--- config.mk ---
export PLATFORM = ihp-sg13g2
export DESIGN_NAME = addr_pipe_seg_flat
export DESIGN_NICKNAME = d
export VERILOG_FILES = /design/src/rtl/addr_pipe_seg_pkg.sv /design/src/rtl/addr_pipe_seg_if.sv /design/src/rtl/addr_seg_stage.sv /design/src/rtl/addr_pipe_seg.sv /design/src/flat_wrapper.sv
export SDC_FILE = /design/constraint.sdc
export NUM_CORES = 1
export LEC_CHECK = 0
export ABC_AREA = 1
export BUFFER_PORTS_ARGS = -buffer_cell sg13g2_buf_2
export CAP_MARGIN = 40
export CORE_ASPECT_RATIO = 0.8
export CORE_MARGIN = 25
export CORE_UTILIZATION = 49
export CTS_BUF_LIST = sg13g2_buf_8 sg13g2_buf_16
export DETAILED_ROUTE_END_ITERATION = 6
export GPL_TIMING_DRIVEN = 0
export PLACE_DENSITY = 0.95
export SLEW_MARGIN = 15
export SYNTH_ARGS = -nofsm -noshare
export SYNTH_HDL_FRONTEND = slang
export SYNTH_SLANG_ARGS = --single-unit
export TNS_END_PERCENT = 100
--- constraint.sdc ---
create_clock -name clk -period 1.4 [get_ports clk]
set_input_delay 0.07 -clock clk [delete_from_list [all_inputs] [get_ports clk]]
set_output_delay 0.07 -clock clk [all_outputs]
set_load 0.005 [all_outputs]
--- src/rtl/addr_pipe_seg_pkg.sv ---
// Shared constants for the address-tracking pipe segment: default widths,
// default depth and the stage indices of the EX/MEM/WB segment.
package addr_pipe_seg_pkg;

   localparam int DEF_NSRC  = 2;
   localparam int DEF_RW    = 5;
   localparam int DEF_CW    = 12;
   localparam int DEF_DEPTH = 3;

   localparam int STG_EX  = 0;
   localparam int STG_MEM = 1;
   localparam int STG_WB  = 2;

endpackage

--- src/rtl/addr_pipe_seg_if.sv ---
// Bus bundle for addr_pipe_seg: ID-stage inputs, per-stage hold/clear controls
// and the registered per-stage address outputs plus forwarding hits.
interface addr_pipe_seg_if
   import addr_pipe_seg_pkg::*;
#(
   parameter int NSRC  = DEF_NSRC,
   parameter int RW    = DEF_RW,
   parameter int CW    = DEF_CW,
   parameter int DEPTH = DEF_DEPTH
);

   logic                        valid_ID;
   logic [NSRC*RW-1:0]          src_ID;
   logic [RW-1:0]               dest_ID;
   logic [CW-1:0]               csr_dest_ID;
   logic [DEPTH-1:0]            bubble;
   logic [DEPTH-1:0]            flush;
   logic [NSRC*RW-1:0]          src_EX;
   logic [DEPTH-1:0]            valid_st;
   logic [DEPTH*RW-1:0]         dest_st;
   logic [DEPTH*CW-1:0]         csr_dest_st;
   logic [NSRC*(DEPTH-1)-1:0]   fwd_hit;

   modport master (
      output valid_ID, src_ID, dest_ID, csr_dest_ID, bubble, flush,
      input  src_EX, valid_st, dest_st, csr_dest_st, fwd_hit
   );

   modport slave (
      input  valid_ID, src_ID, dest_ID, csr_dest_ID, bubble, flush,
      output src_EX, valid_st, dest_st, csr_dest_st, fwd_hit
   );

endinterface

--- src/rtl/addr_seg_stage.sv ---
// One pipe segment stage: hold on bubble, clear on flush, insert a bubble when
// the upstream stage is held, otherwise load. CSR tracking needs ADDR_PIPE_CSR_EN.
module addr_seg_stage #(
   parameter int RW        = 5,
   parameter int CW        = 12,
   parameter int SW        = 10,
   parameter bit CARRY_SRC = 1'b0
) (
   input  logic          clk,
   input  logic          rst_n,
   input  logic          hold,
   input  logic          clr,
   input  logic          up_hold,
   input  logic          ld_valid,
   input  logic [SW-1:0] ld_src,
   input  logic [RW-1:0] ld_dest,
   input  logic [CW-1:0] ld_csr,
   output logic          valid,
   output logic [SW-1:0] src,
   output logic [RW-1:0] dest,
   output logic [CW-1:0] csr
);

   // Any reason not to take a real entry collapses to "load all-zero".
   logic kill;
   logic unused_ld;

   assign kill      = clr | up_hold | ~ld_valid;
   assign unused_ld = ^{ld_src, ld_csr};

   always_ff @(posedge clk) begin
      if (!rst_n) begin
         valid <= 1'b0;
         dest  <= '0;
      end else if (!hold) begin
         valid <= ~kill;
         dest  <= kill ? '0 : ld_dest;
      end
   end

   generate
      if (CARRY_SRC) begin : g_src
         always_ff @(posedge clk) begin
            if (!rst_n)     src <= '0;
            else if (!hold) src <= kill ? '0 : ld_src;
         end
      end else begin : g_nosrc
         assign src = '0;
      end
   endgenerate

`ifdef ADDR_PIPE_CSR_EN
   always_ff @(posedge clk) begin
      if (!rst_n)     csr <= '0;
      else if (!hold) csr <= kill ? '0 : ld_csr;
   end
`else
   assign csr = '0;
`endif

endmodule

--- src/rtl/addr_pipe_seg.sv ---
// Destination/source address tracking across the EX..WB segment with
// forwarding-hit detection. CSR tracking is enabled by ADDR_PIPE_CSR_EN.
module addr_pipe_seg
   import addr_pipe_seg_pkg::*;
#(
   parameter int NSRC  = DEF_NSRC,
   parameter int RW    = DEF_RW,
   parameter int CW    = DEF_CW,
   parameter int DEPTH = DEF_DEPTH
) (
   input  logic            clk,
   input  logic            rst_n,
   addr_pipe_seg_if.slave  bus
);

   logic [DEPTH-1:0]          valid_q;
   logic [DEPTH*RW-1:0]       dest_q;
   logic [DEPTH*CW-1:0]       csr_q;
   logic [NSRC*RW-1:0]        src_q;
   logic [NSRC*(DEPTH-1)-1:0] fwd;

   generate
      for (genvar k = 0; k < DEPTH; k++) begin : g_stage
         if (k == STG_EX) begin : g_ex
            addr_seg_stage #(.RW(RW), .CW(CW), .SW(NSRC*RW), .CARRY_SRC(1'b1)) u_stage (
               .clk      (clk),
               .rst_n    (rst_n),
               .hold     (bus.bubble[k]),
               .clr      (bus.flush[k]),
               .up_hold  (1'b0),
               .ld_valid (bus.valid_ID),
               .ld_src   (bus.src_ID),
               .ld_dest  (bus.dest_ID),
               .ld_csr   (bus.csr_dest_ID),
               .valid    (valid_q[k]),
               .src      (src_q),
               .dest     (dest_q[k*RW +: RW]),
               .csr      (csr_q[k*CW +: CW])
            );
         end else begin : g_late
            // Sources only live in EX; later stages expose a constant zero here.
            logic [NSRC*RW-1:0] src_nc;
            logic               unused_src;
            assign unused_src = ^src_nc;

            addr_seg_stage #(.RW(RW), .CW(CW), .SW(NSRC*RW), .CARRY_SRC(1'b0)) u_stage (
               .clk      (clk),
               .rst_n    (rst_n),
               .hold     (bus.bubble[k]),
               .clr      (bus.flush[k]),
               .up_hold  (bus.bubble[k-1]),
               .ld_valid (valid_q[k-1]),
               .ld_src   ('0),
               .ld_dest  (dest_q[(k-1)*RW +: RW]),
               .ld_csr   (csr_q[(k-1)*CW +: CW]),
               .valid    (valid_q[k]),
               .src      (src_nc),
               .dest     (dest_q[k*RW +: RW]),
               .csr      (csr_q[k*CW +: CW])
            );
         end
      end
   endgenerate

   // Register 0 is never a real producer, so a zero destination never hits.
   always_comb begin
      fwd = '0;
      for (int i = 0; i < NSRC; i++) begin
         for (int k = 1; k < DEPTH; k++) begin
            fwd[i*(DEPTH-1) + (k-1)] = valid_q[STG_EX] && valid_q[k]
                                       && (dest_q[k*RW +: RW] != '0)
                                       && (src_q[i*RW +: RW] == dest_q[k*RW +: RW]);
         end
      end
   end

   assign bus.src_EX      = src_q;
   assign bus.valid_st    = valid_q;
   assign bus.dest_st     = dest_q;
   assign bus.csr_dest_st = csr_q;
   assign bus.fwd_hit     = fwd;

endmodule

--- src/flat_wrapper.sv ---
// flat-port wrapper written by rule: the top's interface ports become plain ports
module addr_pipe_seg_flat import addr_pipe_seg_pkg::*;
#(
   parameter int NSRC  = DEF_NSRC,
   parameter int RW    = DEF_RW,
   parameter int CW    = DEF_CW,
   parameter int DEPTH = DEF_DEPTH
)
  (clk, rst_n, bus_valid_ID, bus_src_ID, bus_dest_ID, bus_csr_dest_ID, bus_bubble, bus_flush, bus_src_EX, bus_valid_st, bus_dest_st, bus_csr_dest_st, bus_fwd_hit);
  addr_pipe_seg_if #(.NSRC(NSRC), .RW(RW), .CW(CW), .DEPTH(DEPTH)) bus_i ();
  input  logic clk;
  input  logic rst_n;
  input wire logic [$bits(bus_i.valid_ID)-1:0] bus_valid_ID;
  input wire logic [$bits(bus_i.src_ID)-1:0] bus_src_ID;
  input wire logic [$bits(bus_i.dest_ID)-1:0] bus_dest_ID;
  input wire logic [$bits(bus_i.csr_dest_ID)-1:0] bus_csr_dest_ID;
  input wire logic [$bits(bus_i.bubble)-1:0] bus_bubble;
  input wire logic [$bits(bus_i.flush)-1:0] bus_flush;
  output wire logic [$bits(bus_i.src_EX)-1:0] bus_src_EX;
  output wire logic [$bits(bus_i.valid_st)-1:0] bus_valid_st;
  output wire logic [$bits(bus_i.dest_st)-1:0] bus_dest_st;
  output wire logic [$bits(bus_i.csr_dest_st)-1:0] bus_csr_dest_st;
  output wire logic [$bits(bus_i.fwd_hit)-1:0] bus_fwd_hit;
  assign bus_i.valid_ID = bus_valid_ID;
  assign bus_i.src_ID = bus_src_ID;
  assign bus_i.dest_ID = bus_dest_ID;
  assign bus_i.csr_dest_ID = bus_csr_dest_ID;
  assign bus_i.bubble = bus_bubble;
  assign bus_i.flush = bus_flush;
  assign bus_src_EX = bus_i.src_EX;
  assign bus_valid_st = bus_i.valid_st;
  assign bus_dest_st = bus_i.dest_st;
  assign bus_csr_dest_st = bus_i.csr_dest_st;
  assign bus_fwd_hit = bus_i.fwd_hit;
  addr_pipe_seg #(.NSRC(NSRC), .RW(RW), .CW(CW), .DEPTH(DEPTH)) u_core (.clk(clk), .rst_n(rst_n), .bus(bus_i));
endmodule
### Word-level counts from Yosys, hierarchy flattened

Cells that the tools add are included.

| cells by class | value |
|---|---|
| eq/ne operators | 4 |
| muxes and demuxes | 4 |
| bitwise gates (word level) | 11 |
| reductions and logical operators | 10 |

Operators by type and width:

| operator | number |
|---|---|
| 5-bit equality test | 4 |
| 5-bit two-way mux | 3 |
| 10-bit two-way mux | 1 |
| 5-bit nonzero test | 2 |
| 1-bit logical AND | 8 |
| 1-bit NOT | 6 |
| 1-bit bitwise OR | 5 |

| storage, ports and cells | value |
|---|---|
| register bits after elaboration | 28 |
| input port bits | 36 |
| output and inout bits | 68 |
| word-level logic and storage cells | 36 |

### Depth between registers and ports, before layout

| logic depth | value |
|---|---|
| word-level depth | 3 |
| mapped depth | 5 |
| depth with buffers taken out | 4 |

### Modules after synthesis

Synthesis repeated with hierarchy kept, for this count alone.

| second synthesis, totals | value |
|---|---|
| cells, all modules | 238 |
| area total of the unflattened synthesis | 3,226.0 um^2 |

By module, submodules not included:

| module | instances | cells each | area an instance (um^2) | seq. area each (um^2) |
|---|---|---|---|---|
| addr_seg_stage (u_core.g_stage[0].g_ex.u_stage) | 1 | 87 | 1,393.5 | 783.8 |
| addr_seg_stage (u_core.g_stage[1].g_late.u_stage ...) | 2 | 52 | 653.2 | 293.9 |
| addr_pipe_seg | 1 | 47 | 526.2 | 0.0 |

### Worst setup path after synthesis

Ideal clock, no wire load.

| timing | value |
|---|---|
| path kind | register to register |
| start | register u_core.g_stage[1].g_late.u_stage.valid |
| end | register u_core.g_stage[2].g_late.u_stage.dest[0] |
| setup time | 0.126 ns |
| arrival time | 0.603 ns |
| path slack | 0.670 ns |
| cell stages (with the launch flop) | 5 |
| period minus slack after synthesis | 0.730 ns |
| path through | dfrbpq_1 -> inv_1 -> nor3_1 -> nand3_1 -> a21oi_1 |

| between the ends | value |
|---|---|
| word-level cells in the longest chain between the ends | 3 |

Ends and longest elaborated chain:

| element | line | text |
|---|---|---|
| start: declaration | addr_seg_stage.sv:18 | `output logic valid,` |
| start signal: assignment | addr_seg_stage.sv:36 | `valid <= ~kill;` |
| 1-bit NOT | addr_seg_stage.sv:28 | `assign kill = clr \| up_hold \| ~ld_valid;` |
| 1-bit bitwise OR | addr_seg_stage.sv:28 |  |
| 5-bit two-way mux | addr_seg_stage.sv:37 | `dest <= kill ? '0 : ld_dest;` |
| end signal: assignment | addr_seg_stage.sv:37 |  |
| end: declaration | addr_seg_stage.sv:20 | `output logic [RW-1:0] dest,` |

No other way between the ends.
A chain may end at the register's enable or synchronous reset.

==> summary.md <==
The synthesized netlist occupies a cell area of 2930 sq um. The worst setup path is launched from an input pin. From synthesis to final layout, the design area changed by 37.59%.

The repair_antennas step left the layout with diodes totalling 0. Leakage power: 112.9 nW. The H-tree generated during clock tree synthesis spans 2 levels. The slew at the pin with the worst max-slew slack was 0.3312 ns; the initial antenna violation count was 0. 104 I/O pins were placed.

The synthesized design contains 28 register bits. The HPWL after detailed placement is 6.652 mm. In this run the clock root is driven by a sg13g2_buf_8. In the global route stage, Metal2 resource usage came out at 17.17%. The tools report the number of detailed-routing iterations run before antenna repair as 4. Measured in cells, the most critical reg-to-reg path has a length of 4. The total power per unit cell area came out at 417.5 nW/um^2. The worst path required time was 1.41 ns; the post-route setup TNS was 0 ns.

The congestion estimate from routability-driven global placement came to 0.5272. Once the floorplan was initialized, standard cells occupied 53.07% of the core. Based on the critical path, the design can be clocked at up to 919.3 MHz.

The count of input and output buffers was 54; the clock period minus worst slack was 1.088 ns. The maximum clock skew at final layout was 0.003339 ns. The tools report the signal arrival time at the worst endpoint as 1.10 ns. The flow ran to the end, and the final reports show no timing, DRC or antenna violations. The final count of pins violating max slew came out at 0.

The worst setup path is captured at a flip-flop. The tree built by TritonCTS fans out to 28 sinks. The tools report the global-route wire length before repair as 11.53 mm. TritonCTS built the clock tree.

The netlist uses 15 different library cells. The latest clock arrival within the worst-skew pair was 0.14 ns; the area taken by flip-flops and latches was 1372 sq um. The via count of the first global-routing pass is 1570, and the Metal3 wire length is 3.041 mm. TritonCTS created 5 clock buffers. The total wirelength of the detailed-routed design came out at 7.750 mm. Critical path class: input pin to flip-flop. The multi-input combinational cells in the finished layout cover a total of 1100 sq um. The via count is 1476, and the Metal4 usage is 0%.

The worst register-to-register path begins at u_core.g_stage[1].g_late.u_stage.valid. The detail route stage leaves a number of antenna-violating nets equal to 0. The path class of the tightest hold or removal check is input pin to flip-flop. Dividing the detail-routed via count by the number of cells gives 4.556. Peak supply drop: 12.67 mV. After clock tree synthesis, the setup repair step added 0 buffers.

The number of buffers inserted for hold repair after clock tree synthesis was 0. The run gives 0 as the total number of tap cells. The biggest area contributor in the post-synthesis netlist is sg13g2_dfrbpq_1. The proportion of layout cells with a drive suffix above 1 was 19.75%; the count of yosys warnings during synthesis was 1.

For this block, the initial DRC count from the detailed router was 123. The width of the die was 136.5 um. Number of stages on the worst hold path: 3. For flop-to-flop paths, the worst setup slack is 0.51 ns.

In the synthesized netlist, the number of instances is 197. The pin count of the biggest net entering global routing was 9; the number of resized instances in the post-cts repair step was 0. Across the run, the number of max-cap violations was 0.

The die covers 16260 sq um. Setup repair after global routing left no endpoint under its margin. The startpoint of the lowest-slack hold path was rst_n. For this run, the total global-route usage over all layers was measured as 6.546%. The period utilization came out at 77.70%. Summing the sequential cell areas from Yosys gives 46.82% of the chip area. Summed over all nets, wire length on Metal4 after detailed routing comes to 187 um. The largest driver fanout on the critical path came out at 8.

For hold timing, the worst endpoint is u_core.g_stage[2].g_late.u_stage.dest[4]. Fill cells in the final layout number 277. The tools report the count of endpoints failing hold in the final timing report as 0.

For the number of failing setup endpoints in the final timing report, the log shows 0. In the final design database the tool counted 362 nets. From bottom edge to top edge, the die measures 119.2 um. Across all hold checks on the routed design, the worst slack comes to 0.1061 ns. The mean cell area of the mapped netlist works out to 14.87 sq um. By area the synthesized netlist is led by sg13g2_dfrbpq_1 (47%), sg13g2_buf_1 (10%), sg13g2_xnor2_1 (9.9%), sg13g2_a22oi_1 (5.6%), sg13g2_nand2_1 (5.4%). The proportion of netlist area held by the largest area contributor came out at 46.82%. The endpoint identified for the worst register-to-register timing path is u_core.g_stage[2].g_late.u_stage.dest[3]. The core area came out at 5521 sq um. In this run the tightest slew margin relative to its limit is 86.79%. In the routed design, unresolved DRC markers number 0. After floorplanning, the core was divided into 17 placement rows. The global routing stage identified its most utilized layer as Metal2. The detailed-route wire length per cell came out at 23.92 um. The most common library cell in the layout ignoring fill and taps is sg13g2_buf_2. For the buffer depth of the longest clock path, the log shows 2. For the number of max-fanout violations in the final report, the log shows 0.

After global routing the overflow that remains totals 0. For this run, global-route usage on Metal3 was measured as 9.783%. The tools report the total power as 0.001683 W. After detailed routing, the wire length on Metal2 is 4.521 mm.

Clock-pin slew was measured on the worst setup and hold paths at 0.03 ns. The top cell types in the final layout, fill and taps aside, are sg13g2_buf_2 (54), sg13g2_buf_1 (47), sg13g2_tielo (36).
==> synthesized netlist by cell type <==
master	number
sg13g2_buf_1	41
sg13g2_xnor2_1	20
sg13g2_buf_8	2
sg13g2_nor3_2	2
sg13g2_a22oi_1	15
sg13g2_tiehi	1
sg13g2_tielo	1
sg13g2_a21oi_1	13
sg13g2_dfrbpq_1	28
sg13g2_nor3_1	5
sg13g2_nand2_1	22
sg13g2_nand3_1	16
sg13g2_buf_16	1
sg13g2_inv_1	10
sg13g2_nor2_1	20
==> critical path, cell delays in order <==
cell	delay [ns]
sg13g2_buf_16	0.06
sg13g2_buf_1	0.18
sg13g2_nor3_2	0.31
sg13g2_buf_8	0.15
sg13g2_buf_1	0.16
sg13g2_a22oi_1	0.09
sg13g2_nor2_1	0.08
==> registers in the layout, indices dropped and copies added, names as in the netlist <==
name	cells
u_core.g_stage.g_ex.u_stage.dest	5
u_core.g_stage.g_ex.u_stage.src	10
u_core.g_stage.g_ex.u_stage.valid	1
u_core.g_stage.g_late.u_stage.dest	10
u_core.g_stage.g_late.u_stage.valid	2
==> power breakdown <==
| part | total, W | internal (W) | switching (W) |
|---|---|---|---|
| Clock | 0.000443 | 0.000264 | 0.000179 |
| Combinational | 0.000134 | 0.0000606 | 0.0000734 |
| Sequential | 0.00111 | 0.00110 | 0.00000915 |
==> worst max path at each step <==
stage / startpoint / end / depth (start not counted)
4_1_cts: bus_bubble[0] / u_core.g_stage[0].g_ex.u_stage.src[7] / 7
6_report: bus_bubble[0] / u_core.g_stage[0].g_ex.u_stage.src[7] / 7
5_1_grt: bus_bubble[0] / u_core.g_stage[0].g_ex.u_stage.src[7] / 7
2_1_floorplan: u_core.g_stage[1].g_late.u_stage.valid / u_core.g_stage[2].g_late.u_stage.dest[0] / 4
3_3_place_gp: u_core.g_stage[1].g_late.u_stage.valid / u_core.g_stage[2].g_late.u_stage.dest[4] / 4
3_5_place_dp: bus_bubble[0] / u_core.g_stage[0].g_ex.u_stage.src[7] / 7
==> per-stage QoR <==
stage | worst slack, ns | instance area (sq um) | utilization, % | instances
floorplan | 0.6701 | 3380 | - | 259
global placement | 0.5420 | 3870 | 70.10 | 313
detailed placement | 0.2107 | 3914 | 70.88 | 319
CTS | 0.3516 | 4032 | 73.02 | 324
global route | 0.2297 | 4032 | 73.02 | 324
finish | 0.3122 | 4032 | 73.02 | 324
==> area by class of cell <==
class	count	area share, %
sequential	28	34.02
buffer	44	9.676
inverter	10	1.350
multi-input combinational	113	27.27
clock buffer	5	2.925
tie	64	11.52
timing repair buffer	60	13.23
==> cells by family (layout without fill, tap and decap cells) <==
family | after synthesis | in the layout | share of synthesized area [%]
flip-flops | 28 | 28 | 46.82
buffers and inverters | 54 | 119 | 15.17
AND/OR/NAND/NOR | 65 | 65 | 18.02
other | 2 | 64 | 0.4955
XOR/XNOR | 20 | 20 | 9.909
AO/OA/AOI/OAI | 28 | 28 | 9.580
==> layer usage <==
layer,share of wire [%],vias up
Metal1,-,831
Metal2,58,617
Metal3,39,28
Metal4,2.4,0
Metal5,0,-
Note: power is estimated with default switching activity, not from simulation.
